## src/rtl/spi_wb_cmd_if_if.sv

```systemverilog
// Bus bundle for the SPI command-ring front end: Wishbone slave signals plus
// port A of the command buffer shared with the SPI master.
interface spi_wb_cmd_if_if #(
    parameter int AW = 8
);
    logic          wb_cyc_i;
    logic          wb_stb_i;
    logic          wb_we_i;
    logic [1:0]    wb_adr_i;
    logic [31:0]   wb_dat_i;
    logic [31:0]   wb_dat_o;
    logic          wb_ack_o;
    logic          wb_err_o;
    logic [AW-1:0] buf_addra;
    logic [31:0]   buf_dina;
    logic          buf_wea;
    logic [31:0]   buf_douta;

    modport slave (
        input  wb_cyc_i, wb_stb_i, wb_we_i, wb_adr_i, wb_dat_i, buf_douta,
        output wb_dat_o, wb_ack_o, wb_err_o, buf_addra, buf_dina, buf_wea
    );

    modport master (
        output wb_cyc_i, wb_stb_i, wb_we_i, wb_adr_i, wb_dat_i, buf_douta,
        input  wb_dat_o, wb_ack_o, wb_err_o, buf_addra, buf_dina, buf_wea
    );
endinterface

```

## src/rtl/spi_wb_cmd_if.sv

```systemverilog
// Wishbone front end that queues SPI commands into a ring in the shared
// buffer and hands completed (ready) slots back to software via RESULT.
module spi_wb_cmd_if #(
    parameter int AW = 8  // status word packs count/rd/wr into 3*AW+1 bits, so AW <= 9
) (
    input  logic            clk,
    input  logic            rst,
    spi_wb_cmd_if_if.slave  bus
);
    typedef enum logic [1:0] {IDLE, RD_WAIT, RD_DONE} state_t;
    typedef enum logic [1:0] {
        REG_CMD    = 2'd0,
        REG_RESULT = 2'd1,
        REG_STATUS = 2'd2,
        REG_RSVD   = 2'd3
    } reg_t;

    localparam logic [AW:0] DEPTH = {1'b1, {AW{1'b0}}};

    state_t        state;
    logic [AW-1:0] wr_ptr;
    logic [AW-1:0] rd_ptr;
    logic [AW:0]   count;

    logic        req;
    logic        can_accept;
    logic        full;
    logic        empty;
    logic [31:0] cmd_word;
    logic [31:0] status_word;
    logic        unused_dat_bits;

    assign req        = bus.wb_cyc_i & bus.wb_stb_i;
    // A transfer terminated on the previous edge still has cyc/stb high now;
    // refusing it here keeps ack/err to one-cycle pulses.
    assign can_accept = req & ~bus.wb_ack_o & ~bus.wb_err_o;
    assign full       = (count == DEPTH);
    assign empty      = (count == '0);

    // Freshly queued slots are marked busy and not ready for the SPI master.
    assign cmd_word   = {1'b0, 1'b1, bus.wb_dat_i[29], 14'b0, bus.wb_dat_i[14:0]};
    assign unused_dat_bits = ^{bus.wb_dat_i[31:30], bus.wb_dat_i[28:15]};

    always_comb begin
        status_word              = '0;
        status_word[3*AW:0]      = {count, rd_ptr, wr_ptr};
        status_word[31]          = full;
        status_word[30]          = empty;
    end

    // NOTE: every register here is state, so only non-blocking assignments are
    // used; the ring memory itself lives outside and is deliberately not reset.
    always_ff @(posedge clk or posedge rst) begin
        if (rst) begin
            state         <= IDLE;
            wr_ptr        <= '0;
            rd_ptr        <= '0;
            count         <= '0;
            bus.wb_ack_o  <= 1'b0;
            bus.wb_err_o  <= 1'b0;
            bus.wb_dat_o  <= '0;
            bus.buf_wea   <= 1'b0;
            bus.buf_addra <= '0;
            bus.buf_dina  <= '0;
        end else begin
            bus.wb_ack_o <= 1'b0;
            bus.wb_err_o <= 1'b0;
            bus.buf_wea  <= 1'b0;

            case (state)
                IDLE: begin
                    if (can_accept) begin
                        case (reg_t'(bus.wb_adr_i))
                            REG_CMD: begin
                                if (bus.wb_we_i && !full) begin
                                    bus.buf_addra <= wr_ptr;
                                    bus.buf_dina  <= cmd_word;
                                    bus.buf_wea   <= 1'b1;
                                    wr_ptr        <= wr_ptr + 1'b1;
                                    count         <= count + 1'b1;
                                    bus.wb_ack_o  <= 1'b1;
                                end else begin
                                    bus.wb_err_o  <= 1'b1;
                                end
                            end
                            REG_RESULT: begin
                                if (bus.wb_we_i) begin
                                    bus.wb_err_o  <= 1'b1;
                                end else begin
                                    bus.buf_addra <= rd_ptr;
                                    state         <= RD_WAIT;
                                end
                            end
                            REG_STATUS: begin
                                if (bus.wb_we_i) begin
                                    bus.wb_err_o  <= 1'b1;
                                end else begin
                                    bus.wb_dat_o  <= status_word;
                                    bus.wb_ack_o  <= 1'b1;
                                end
                            end
                            default: bus.wb_err_o <= 1'b1;
                        endcase
                    end
                end

                RD_WAIT: begin
                    state <= req ? RD_DONE : IDLE;
                end

                RD_DONE: begin
                    state <= IDLE;
                    if (req) begin
                        bus.wb_dat_o <= bus.buf_douta;
                        bus.wb_ack_o <= 1'b1;
                        // Zeroing a finished slot drops its busy bit so the
                        // master skips it, and frees it for a new command.
                        if (bus.buf_douta[31] && !empty) begin
                            bus.buf_addra <= rd_ptr;
                            bus.buf_dina  <= '0;
                            bus.buf_wea   <= 1'b1;
                            rd_ptr        <= rd_ptr + 1'b1;
                            count         <= count - 1'b1;
                        end
                    end
                end

                default: state <= IDLE;
            endcase
        end
    end
endmodule

```

## src/flat_wrapper.sv

```systemverilog
// flat-port wrapper written by rule: the top's interface ports become plain ports
module spi_wb_cmd_if_flat 
#(
    parameter int AW = 8                                                               
)
  (clk, rst, bus_wb_cyc_i, bus_wb_stb_i, bus_wb_we_i, bus_wb_adr_i, bus_wb_dat_i, bus_buf_douta, bus_wb_dat_o, bus_wb_ack_o, bus_wb_err_o, bus_buf_addra, bus_buf_dina, bus_buf_wea);
  spi_wb_cmd_if_if #(.AW(AW)) bus_i ();
  input  logic clk;
  input  logic rst;
  input wire logic [$bits(bus_i.wb_cyc_i)-1:0] bus_wb_cyc_i;
  input wire logic [$bits(bus_i.wb_stb_i)-1:0] bus_wb_stb_i;
  input wire logic [$bits(bus_i.wb_we_i)-1:0] bus_wb_we_i;
  input wire logic [$bits(bus_i.wb_adr_i)-1:0] bus_wb_adr_i;
  input wire logic [$bits(bus_i.wb_dat_i)-1:0] bus_wb_dat_i;
  input wire logic [$bits(bus_i.buf_douta)-1:0] bus_buf_douta;
  output wire logic [$bits(bus_i.wb_dat_o)-1:0] bus_wb_dat_o;
  output wire logic [$bits(bus_i.wb_ack_o)-1:0] bus_wb_ack_o;
  output wire logic [$bits(bus_i.wb_err_o)-1:0] bus_wb_err_o;
  output wire logic [$bits(bus_i.buf_addra)-1:0] bus_buf_addra;
  output wire logic [$bits(bus_i.buf_dina)-1:0] bus_buf_dina;
  output wire logic [$bits(bus_i.buf_wea)-1:0] bus_buf_wea;
  assign bus_i.wb_cyc_i = bus_wb_cyc_i;
  assign bus_i.wb_stb_i = bus_wb_stb_i;
  assign bus_i.wb_we_i = bus_wb_we_i;
  assign bus_i.wb_adr_i = bus_wb_adr_i;
  assign bus_i.wb_dat_i = bus_wb_dat_i;
  assign bus_i.buf_douta = bus_buf_douta;
  assign bus_wb_dat_o = bus_i.wb_dat_o;
  assign bus_wb_ack_o = bus_i.wb_ack_o;
  assign bus_wb_err_o = bus_i.wb_err_o;
  assign bus_buf_addra = bus_i.buf_addra;
  assign bus_buf_dina = bus_i.buf_dina;
  assign bus_buf_wea = bus_i.buf_wea;
  spi_wb_cmd_if #(.AW(AW)) u_core (.clk(clk), .rst(rst), .bus(bus_i));
endmodule
```

## config.mk

```make
export PLATFORM = ihp-sg13g2
export DESIGN_NAME = spi_wb_cmd_if_flat
export DESIGN_NICKNAME = d
export VERILOG_FILES = /design/src/rtl/spi_wb_cmd_if_if.sv /design/src/rtl/spi_wb_cmd_if.sv /design/src/flat_wrapper.sv
export SDC_FILE = /design/constraint.sdc
export NUM_CORES = 1
export LEC_CHECK = 0
export ABC_AREA = 1
export BUFFER_PORTS_ARGS = -buffer_cell sg13g2_buf_2
export CORE_ASPECT_RATIO = 0.75
export CORE_UTILIZATION = 55
export DETAILED_ROUTE_END_ITERATION = 8
export PLACE_DENSITY = 0.91
export SLEW_MARGIN = 20
export SYNTH_ARGS = -nofsm -noshare
export SYNTH_HDL_FRONTEND = slang
export SYNTH_SLANG_ARGS = --single-unit
```

## constraint.sdc

```tcl
create_clock -name clk -period 4.9 [get_ports clk]
set_clock_uncertainty 0.15 [all_clocks]
set_input_delay 0.735 -clock clk [delete_from_list [all_inputs] [get_ports clk]]
set_output_delay 0.735 -clock clk [all_outputs]
set_load 0.02 [all_outputs]
```

==> results of run 1 <==
kinds of logic (layout without fill, tap and decap cells):
family / count (synthesis) / count (layout) / synth area share [%]
compound gates: 107 / 107 / 12.9
other cells: 1 / 15 / 0.0941
xor+xnor: 23 / 23 / 4.33
flops: 87 / 87 / 55.3
simple gates: 174 / 174 / 18.2
mux: 2 / 2 / 0.470
buf+inv: 95 / 241 / 8.80
through the flow:
step / total power (W) / hold WS (ns)
6_report: 0.00202 / 0.140
5_1_grt: 0.00210 / 0.152
4_1_cts: 0.00203 / 0.142
3_5_place_dp: 0.00159 / 0.130
3_3_place_gp: 0.00156 / 0.121
2_1_floorplan: 0.00143 / 0.110
routing by layer:
metal / part of all wire (%) / wire [um] / vias to the layer above / track usage, %
Metal1: - / - / 1910 / -
Metal2: 50 / 8090 / 1711 / 22.9
Metal3: 45 / 7330 / 126 / 15.0
Metal4: 4.6 / 751 / 3 / 0.447
Metal5: 0.11 / 18 / - / 0
sequential cells by signal (all words and copies together) (netlist names):
| signal | flops |
|---|---|
| u_core.bus.wb_dat_o | 32 |
| u_core.bus.buf_dina | 17 |
| u_core.count | 9 |
| u_core.bus.buf_addra | 8 |
| u_core.rd_ptr | 8 |
| u_core.wr_ptr | 8 |
| u_core.state | 2 |
| u_core.bus.buf_wea | 1 |
| u_core.bus.wb_ack_o | 1 |
| u_core.bus.wb_err_o | 1 |
cell type report:
| cell class | count | area [um^2] | area share (%) |
|---|---|---|---|
| sequential | 87 | 4260 | 46.0 |
| clock inverter | 9 | 49.0 | 0.529 |
| timing repair buffer | 156 | 1340 | 14.5 |
| inverter | 59 | 339 | 3.67 |
| clock buffer | 17 | 392 | 4.23 |
| tie | 15 | 109 | 1.18 |
| multi-input combinational | 306 | 2770 | 29.9 |
synth_stat cells (2+ instances only):
master,instances,share of area [%]
inv_1,53,3.7
nand3_1,13,1.5
a21o_1,4,0.66
nand4_1,2,0.28
xnor2_1,23,4.3
nor3_2,3,0.64
inv_4,2,0.28
nand2_2,2,0.28
nand2_1,97,9.1
inv_2,4,0.38
nand2b_1,8,0.94
a21oi_1,17,2.0
nor2_2,2,0.28
mux2_1,2,0.47
buf_1,28,2.6
o21ai_1,84,9.9
buf_2,3,0.35
buf_8,4,1.2
nor3_1,7,0.82
dfrbpq_1,87,55
nor2b_1,4,0.47
nor2_1,32,3.0
power groups by stage:
| stage | clock network, W | logic [W] | registers (W) |
|---|---|---|---|
| after detailed placement | 0 | 0.000367 | 0.00122 |
| final | 0.000439 | 0.000368 | 0.00121 |
| after floorplan | 0 | 0.000160 | 0.00127 |
| after global routing | 0.000474 | 0.000402 | 0.00122 |
| after CTS | 0.000444 | 0.000370 | 0.00121 |
| after global placement | 0 | 0.000352 | 0.00121 |
worst reg2reg max path, stage delays in order, from the launching register on:
cell and delay (ns):
dfrbpq_1 0.19, inv_2 0.05, nand2_2 0.03, buf_1 0.16, buf_1 0.26, buf_1 0.22
xnor2_1 0.19, inv_1 0.09, nor3_2 0.11, nand2b_1 0.12, nand2_1 0.09, nor2_1 0.08
nor2_1 0.05, nand2_1 0.05, xnor2_1 0.09
final timing paths:
check	cells after the start	endpoint	slack, ns
max in group asynchronous	6	u_core.wr_ptr[6]	3.16
worst min register to register	2	u_core.bus.wb_dat_o[7]	0.14
worst min-delay path	2	u_core.bus.wb_dat_o[7]	0.14
min in group asynchronous	2	u_core.bus.wb_dat_o[2]	0.55
worst max-delay path	14	u_core.count[8]	2.85
worst max register to register	14	u_core.count[8]	2.85
==> summary.txt, run 1 <==
Clock network
  • CTS Buf Count: 17
  • CTS max path bufs: 2
  • Clk Latency, worst-skew pair: 0.34 ns
  • CTS tree: done
  • PostCTS Resize Cnt: 0
  • Post-CTS Hold Buffers: 0
  • Clk sinks: 87
  • Clock Tree Root: buf_4
  • Post-CTS setup buffers: 0
  • Clk slew on worst S/H paths: ~0.040 ns
  • H-Tree Depth: 4

Power and ir drop
  • Max VDD drop: roughly 2.5 mV
  • Switching Share: 23.4%
  • Combinational fraction of design power: 18.3%
  • Pleak: 321 nW
  • Power Density: 218 nW/um^2
  • Seq pwr share: 60.0%
  • Int Power: 0.00155 W
  • Clock power share: 21.8%
  • Switching power of the nets: between 0.0004 and 0.0005 W

Layout
  • ANT cells: 0
  • Layout fillers: a little over 600
  • Finished Core Util: 69.1%
  • Synth-to-Final Area Change: 20.0%
  • Fin cells: ~650
  • Leading cell type in the layout, fill and taps excluded: buf_2
  • Cell area after layout: 9260 um^2
  • Final #Nets: approximately 710
  • Most frequent cells in the layout: 114 x buf_2, 97 x nand2_1, 87 x dfrbpq_1
  • Fraction of layout cells with a size suffix above 1: 22.7%

Critical path
  • Crit-path most repeated cell: buf_1
  • Top Family by Delay on Critical Path: buffers and inverters
  • Critical Path, Cell by Cell: inv_2 > nand2_2 > buf_1 > buf_1 > buf_1 > xnor2_1 > inv_1 > nor3_2 > nand2b_1 > nand2_1 > nor2_1 > nor2_1 > nand2_1 > xnor2_1
  • RR Startpoint: u_core.state[0]
  • Buf/Inv on CP: 5
  • Worst EP required: 4.96 ns
  • Worst Setup SP: u_core.state[0]
  • Slowest stage cell, crit path: buf_1
  • Worst Setup End Kind: flop
  • CP Max Fanout: 8
  • WS Path Type: reg -> reg
  • Arrival @ worst endpoint: about 2.1 ns
  • Crit-path max cell delay: 0.26 ns
  • Setup crit start kind: flop

Logic synthesis
  • Seq/Total Area, Yosys: 55.3%
  • Netlist cell types: 30
  • FF+latch count, synth: 87
  • Yosys warning total: 1
  • Top FF cell, synth: dfrbpq_1
  • Synthesized instance count: between 400 and 500
  • Avg Inst Size Synth: 15.8 um^2
  • Synth Cell Area: 7710 um^2

Timing
  • Min Tclk post-route: 2.05 ns
  • Worst setup margin: 2.85 ns
  • Final worst-path cycle share: a little over two fifths
  • Final hold violation count: 0
  • Peak Freq: 0.487 GHz
  • Max-fanout violation count: 1
  • Count of final max-slew check failures: 0
  • RSZ-0062 raised after global routing: false
  • Slew @ Worst Pin: roughly 0.25 ns
  • Rel. slew slack: 90.2%
  • Fin Setup TNS: 0 ns
  • Endpoints failing setup: 0

Die
  • Io pins: about 150
  • Die width: 172 um
  • Die Ht: 138 um
  • Tap Count: 0
  • # rows: 26
  • Core box area: 13400 um^2
  • Starting Density: 57.6%
  • Die ar.: 23600 um^2

Job
  • Number of max-cap violations: 0

Placed design
  • IO Port Bufs: 114
  • Area after DPL: 8810 um^2
  • Placed insts: 623
  • RePlAce Congestion: ~0.56
  • Place WS: 2.55 ns
  • Hpwl dp: 12900 um

GRT
  • Vias in the first global route: 3922
  • Total gr overflow: 0
  • Tot GR Track Use: a little under a tenth
  • First-pass GRT wire length: around 26000 um
  • Initial antenna violation count: 0
  • Largest net degree at the start of global routing: 17

Detailed routing
  • DRC viols: 0
  • DRT Pass-1 Iters: 4
  • Routed wire per std cell: 24.9 um
  • Final wirelength: 16200 um
  • Vias per cell: 5.78
  • DR iter-0 viols: between 200 and 300
  • Number of nets with antenna violations after routing: 0
  • Total number of vias: 3750

Run status
  • Failing checks: fanout limit
  • Outcome: finished, violations left

Worst hold path
  • Hold Path Class: reg -> reg
  • Hold_sp: u_core.bus.wb_dat_o[7]
Power figures use the tool's default switching activity.
==> run 2, diff against run 1 <==
Settings changed: CORE_UTILIZATION 55 to 47, PLACE_DENSITY 0.91 to 0.83.
Clock period 4.9 ns to 1.75 ns, I/O delays scaled along.
==> run 2 against run 1 <==
  * Global-route usage fell by 0.84 points
  * The run still ends with fanout limit unresolved
  * Fmax rose by 22%
  * Critical path type unchanged
  * Routed wire length rose by 3.2%
  * Die area rose by 13%
  * Combinational power rose to 2.9 times the previous value
  * Count of clock-buffer cells in the layout did not move
  * Register-to-register slack got worse by 2.8 ns
  * Sequential power rose to 2.8 times the previous value
  * Setup slack got worse by 2.8 ns
  * Flip-flop and latch count did not move
==> summary.txt, run 2 (synthesis results as in run 1) <==
Worst hold path
  • Hold Path Class: in -> reg
  • WHS Path Cells: 3 (+1)
  • Hold_sp: bus_wb_dat_i[12]
  • Hold Path Sink: u_core.bus.buf_dina[12]

Placed design
  • RePlAce Congestion: 0.563 (+1.1%)
  • Placed insts: 634 (+1.8%)
  • IO Port Bufs: 114 (unchanged)
  • Hpwl dp: 12800 um (-0.77%)

Critical path
  • Setup crit start kind: flop
  • Worst Setup End Kind: flop
  • R2R Path End: u_core.count[5]
  • CP Max Fanout: 8 (unchanged)
  • RR Startpoint: u_core.count[4]
  • Reg2reg setup slack: 0.08 ns (-2.77 ns)
  • R2R cell count: 11 (-3)
  • Worst EP required: 1.76 ns (-3.20 ns)
  • WS Path Type: reg -> reg
  • Arrival @ worst endpoint: 1.69 ns (-0.42 ns)

GRT
  • Total gr overflow: 0 (unchanged)
  • Vias in the first global route: 4022 (+2.5%)
  • Largest net degree at the start of global routing: 17 (unchanged)
  • First-pass GRT wire length: 26200 um (+2.7%)
  • Initial antenna violation count: 0 (unchanged)
  • Tot GR Track Use: 8.57% (-0.84 points)

Power and ir drop
  • Pleak: 425 nW (+32%)
  • Max VDD drop: 6.21 mV (+150%)
  • Tot Pwr: 0.00647 W (+220%)
  • Power Density: 644 nW/um^2 (+200%)

Detailed routing
  • DRT Pass-1 Iters: 4 (unchanged)
  • DR iter-0 viols: 214 (-28%)
  • Routed wire per std cell: 24.6 um (-1.4%)
  • Final wirelength: 16700 um (+3.2%)
  • Total number of vias: 3775 (+0.67%)
  • DRC viols: 0 (unchanged)
  • Vias per cell: 5.56 (-3.8%)
  • Number of nets with antenna violations after routing: 0 (unchanged)

Die
  • Core box area: 15600 um^2 (+16%)
  • Tap Count: 0 (unchanged)
  • # rows: 28 (+7.7%)
  • Starting Density: 49.5% (-8.1 points)
  • Die ar.: 26700 um^2 (+13%)
  • Die width: 183 um (+6.5%)
  • Die Ht: 146 um (+6.1%)
  • Io pins: 146 (unchanged)

Clock network
  • Clock Tree Root: buf_8
  • Clk sinks: 87 (unchanged)
  • CTS max path bufs: 2 (unchanged)
  • H-Tree Depth: 4 (unchanged)
  • CTS Buf Count: 17 (unchanged)
  • Clk slew on worst S/H paths: 0.03 ns (about the same)
  • CTS tree: done
  • Clk Latency, worst-skew pair: 0.29 ns (-0.05 ns)

Timing
  • Min Tclk post-route: 1.67 ns (-0.377 ns)
  • Endpoints failing setup: 0 (unchanged)
  • Final hold violation count: 0 (unchanged)
  • RSZ-0062 raised after global routing: true
  • Max-fanout violation count: 1 (unchanged)
  • Fin Setup TNS: 0 ns (unchanged)
  • Peak Freq: 0.597 GHz (+22%)
  • Final worst-path cycle share: 95.7% (+54 points)
  • Slew @ Worst Pin: 0.315 ns (+0.0696 ns)
  • Count of final max-slew check failures: 0 (unchanged)
  • Rel. slew slack: 87.4% (-2.8 points)

Layout
  • Fraction of layout cells with a size suffix above 1: 23.9% (+1.2 points)
  • Synth-to-Final Area Change: 30.4%
  • Max reg flops: 32 (unchanged)
  • Fin cells: 679 (+4.6%)
  • Leading cell type in the layout, fill and taps excluded: buf_2
  • Biggest regs: u_core.bus.wb_dat_o x32, u_core.bus.buf_dina x17, u_core.count x9
  • Most frequent cells in the layout: 121 x buf_2, 96 x nand2_1, 87 x dfrbpq_1
  • Finished Core Util: 64.5% (-4.6 points)
  • Final #Nets: 743 (+4.2%)
  • Reg with most FFs: u_core.bus.wb_dat_o
  • ANT cells: 0 (unchanged)

Job
  • Number of max-cap violations: 0 (unchanged)

Run status
  • Outcome: finished, violations left
  • Failing checks: fanout limit
[run 2: worst max-delay path by stage]
stage	slack [ns]	start	to
4_1_cts	0.07	u_core.count[6]	u_core.count[5]
2_1_floorplan	0.37	rst	u_core.bus.buf_addra[0]
3_3_place_gp	0.12	u_core.count[6]	u_core.count[5]
6_report	0.08	u_core.count[4]	u_core.count[5]
5_1_grt	-0.05	u_core.count[5]	u_core.count[1]
3_5_place_dp	0.08	bus_wb_stb_i	u_core.count[1]
[run 2: repair_timing]
| item | CTS | global route |
|---|---|---|
| setup buffers | 0 | 1 |
| setup endpoints to repair | 0 | 21 |
| hold buffers | 18 | 0 |
| gates resized for setup | 0 | 9 |
| hold endpoints to repair | 18 | 0 |
[run 2: area by class of cell]
type	instances	area, um^2
clock buffers	17	749
clock inverters	9	49.0
fillers	748	5540
inverters	59	341
multi-input cells	306	2780
flip-flops and latches	87	4260
tie cells	15	109
repair buffers	186	1770
[run 2: report_power, final]
part	internal [W]	switching (W)	total, W
combinational	0.000443	0.000637	0.00108
sequential	0.00321	0.000173	0.00339
clock	0.00138	0.000623	0.00201
total	0.00504	0.00143	0.00647
[run 2: per-stage QoR]
step                cell area (um^2)  hold WS [ns]  worst slack, ns
detailed placement              8920         0.128           0.0777
global placement                8920         0.124            0.121
CTS                            10000       0.00163           0.0683
finish                         10100        0.0132           0.0753
floorplan                       7820         0.110            0.371
global route                   10100       0.00296          -0.0548
[run 2: layer usage]
layer | global-route usage, % | vias to the layer above | wire [um]
Metal4 | 0 | 0 | 318
Metal5 | 0 | - | 0
Metal2 | 20.4 | 1731 | 8360
Metal1 | - | 1972 | -
Metal3 | 14.5 | 72 | 8030
[run 2: critical path: stages (launching register included)]
cell and delay [ns]:
dfrbpq_1 0.20, inv_1 0.06, nand4_1 0.21, nor4_2 0.24
nand2_1 0.11, nand2_1 0.07, nor2b_2 0.07, nor2_2 0.10
buf_4 0.14, buf_1 0.10, nand2_1 0.06, o21ai_1 0.04
==> run 3, diff against run 2 <==
Clock period 1.75 ns to 1.5 ns, I/O delays scaled along.
==> run 3 against run 2 <==
  * The flow finishes with violations (fanout limit, setup timing)
  * Routed wire length is 6.4% higher
  * Via count is 5.4% higher
  * Register-to-register slack lost 0.08 ns
  * Cell count increased by 7.1%
  * Power is 18% higher
  * Clock power grew 16%
  * Critical path type unchanged
  * Critical endpoint is now u_core.count[7]
  * Highest routed layer is now Metal5
==> summary.txt, run 3 (synthesis results as in run 1) <==
Layout
  • Most frequent cells in the layout: 125 x buf_2, 86 x dfrbpq_1, 84 x o21ai_1
  • Max reg flops: 32 (unchanged)
  • Synth-to-Final Area Change: 40.4%
  • Finished Core Util: 69.5% (+5.0 points)
  • Fin cells: 727 (+7.1%)
  • ANT cells: 0 (unchanged)
  • Fraction of layout cells with a size suffix above 1: 30.0% (+6.1 points)
  • Reg with most FFs: u_core.bus.wb_dat_o
  • Cell area after layout: 10800 um^2 (+7.7%)
  • Biggest regs: u_core.bus.wb_dat_o x32, u_core.bus.buf_dina x17, u_core.count x9
  • Leading cell type in the layout, fill and taps excluded: buf_2
  • Layout fillers: 712 (-4.8%)
  • Final #Nets: 791 (+6.5%)

Clock network
  • Clk sinks: 87 (unchanged)
  • Clk slew on worst S/H paths: 0.03 ns (about the same)
  • CTS Buf Count: 17 (unchanged)
  • CTS tree: done
  • CTS max path bufs: 2 (unchanged)
  • Clock Tree Root: buf_8
  • Clk Latency, worst-skew pair: 0.29 ns (about the same)
  • H-Tree Depth: 4 (unchanged)

Timing
  • Final worst-path cycle share: 101% (+4.8 points)
  • Final hold violation count: 0 (unchanged)
  • Peak Freq: 0.663 GHz (+11%)
  • Endpoints failing setup: 3 (+3)
  • Worst setup margin: -0.00765 ns (-0.0830 ns)
  • Fin Setup TNS: -0.00877 ns (-0.00877 ns)
  • Slew @ Worst Pin: 0.273 ns (-0.0425 ns)
  • RSZ-0062 raised after global routing: true
  • Min Tclk post-route: 1.51 ns (-0.167 ns)
  • Rel. slew slack: 89.1% (+1.7 points)
  • Count of final max-slew check failures: 0 (unchanged)
  • Max-fanout violation count: 1 (unchanged)

Die
  • Tap Count: 0 (unchanged)
  • Io pins: 146 (unchanged)
  • Die Ht: 146 um (unchanged)
  • Starting Density: 49.5% (unchanged)
  • Die ar.: 26700 um^2 (unchanged)
  • # rows: 28 (unchanged)
  • Core box area: 15600 um^2 (unchanged)
  • Die width: 183 um (unchanged)

Worst hold path
  • WHS Path Cells: 3 (unchanged)
  • Hold Path Class: in -> reg

Run status
  • Failing checks: fanout limit, setup timing
  • Outcome: finished, violations left

Power and ir drop
  • Power Density: 708 nW/um^2 (+10%)
  • Tot Pwr: 0.00767 W (+18%)
  • Pleak: 388 nW (-8.7%)
  • Max VDD drop: 9.54 mV (+54%)

Critical path
  • Top Family by Delay on Critical Path: simple AND/OR/NAND/NOR gates
  • Slowest stage cell, crit path: dfrbpq_1
  • Setup crit start kind: flop
  • WS Path Type: reg -> reg
  • Buf/Inv on CP: 4 (+1)
  • Worst Setup End Kind: flop
  • R2R cell count: 14 (+3)
  • CP Max Fanout: 8 (unchanged)
  • WP depth: 14 (+3)
  • Arrival @ worst endpoint: 1.53 ns (-0.16 ns)
  • Crit-path max cell delay: 0.18 ns (-0.06 ns)
  • Critical Path, Cell by Cell: inv_2 > nand2_2 > buf_8 > inv_4 > nor2_1 > nor2_2 > buf_2 > nand3_1 > nand2_2 > nand3_1 > nand2_1 > nand2_1 > nand3_1 > nand2_1
  • Worst EP required: 1.53 ns (-0.23 ns)

Placed design
  • Placed insts: 654 (+3.2%)
  • IO Port Bufs: 114 (unchanged)
  • Hpwl dp: 13200 um (+2.6%)
  • RePlAce Congestion: 0.563 (about the same)
  • Area after DPL: 9190 um^2 (+3.1%)

GRT
  • First-pass GRT wire length: 26700 um (+1.6%)
  • Largest net degree at the start of global routing: 17 (unchanged)
  • Total gr overflow: 0 (unchanged)
  • Vias in the first global route: 4080 (+1.4%)
  • Initial antenna violation count: 0 (unchanged)
  • Tot GR Track Use: 8.76% (+0.19 points)

Detailed routing
  • DR WL Metal4: 630 um (+98%)
  • Number of nets with antenna violations after routing: 0 (unchanged)
  • DRT Pass-1 Iters: 5 (+1)
  • Vias per cell: 5.47 (-1.6%)
  • Final wirelength: 17800 um (+6.4%)
  • DRC viols: 0 (unchanged)
  • DR iter-0 viols: 307 (+43%)
  • Metal3 routed WL: 8240 um (+2.6%)
  • Total number of vias: 3977 (+5.4%)
  • Routed wire per std cell: 24.5 um (-0.58%)
  • Metal2 wire length: 8870 um (+6.2%)

Job
  • Number of max-cap violations: 0 (unchanged)
==> run 3: worst register-to-register path, delay by kind of cell, from the launching register on <==
| kind | cells | stage delay [ns] |
|---|---|---|
| and+or+nand+nor | 10 | 0.75 |
| DFF | 1 | 0.18 |
| buffers and inverters | 4 | 0.31 |
==> run 3: final cells by class <==
class	count	area (um^2)	area share, %
Inverter	59	356	3.28
Timing Repair Buffer	234	2400	22.1
Multi-Input combinational cell	306	2910	26.8
Clock buffer	17	749	6.92
Clock inverter	9	49.0	0.452
Sequential cell	87	4260	39.4
Tie cell	15	109	1.01
==> run 3: worst paths after layout <==
check	end	startpoint	slack, ns
worst max-delay path	u_core.count[7]	u_core.state[0]	-0.008
worst max register to register	u_core.count[7]	u_core.state[0]	-0.008
worst min register to register	u_core.bus.buf_dina[0]	u_core.bus.buf_dina[0]	0.14
worst min-delay path	u_core.bus.wb_dat_o[30]	bus_buf_douta[30]	0.01
min in group asynchronous	u_core.count[1]	rst	0.06
max in group asynchronous	u_core.wr_ptr[7]	rst	0.67
==> run 3: per-layer routing <==
metal / GRT usage (%) / part of all wire (%)
Metal3: 14.8 / 46
Metal4: 0.0673 / 3.5
Metal5: 0 / 0.22
Metal2: 20.8 / 50
==> run 3: metrics by stage <==
| step | hold slack, ns | setup slack, ns |
|---|---|---|
| after detailed placement | 0.131 | -0.0863 |
| after global routing | 0.00272 | -0.108 |
| after CTS | 0.00213 | -0.0388 |
| final | 0.0108 | -0.00765 |
| after global placement | 0.126 | 0.00314 |
| after floorplan | 0.110 | 0.159 |
==> run 3: power by group <==
| part | total [W] | internal [W] | switching [W] |
|---|---|---|---|
| Sequential | 0.00397 | 0.00375 | 0.000215 |
| Clock | 0.00234 | 0.00161 | 0.000731 |
| Combinational | 0.00135 | 0.000590 | 0.000764 |
| Total | 0.00767 | 0.00595 | 0.00171 |
==> run 3: what timing repair did <==
item                                   4_1_cts  5_1_grt
gates resized for setup                     26       32
setup endpoints to repair                   23       53
endpoints found under the hold margin       23        2
hold buffers                                24        2
setup buffers                                6       16
pin swaps                                    8       11
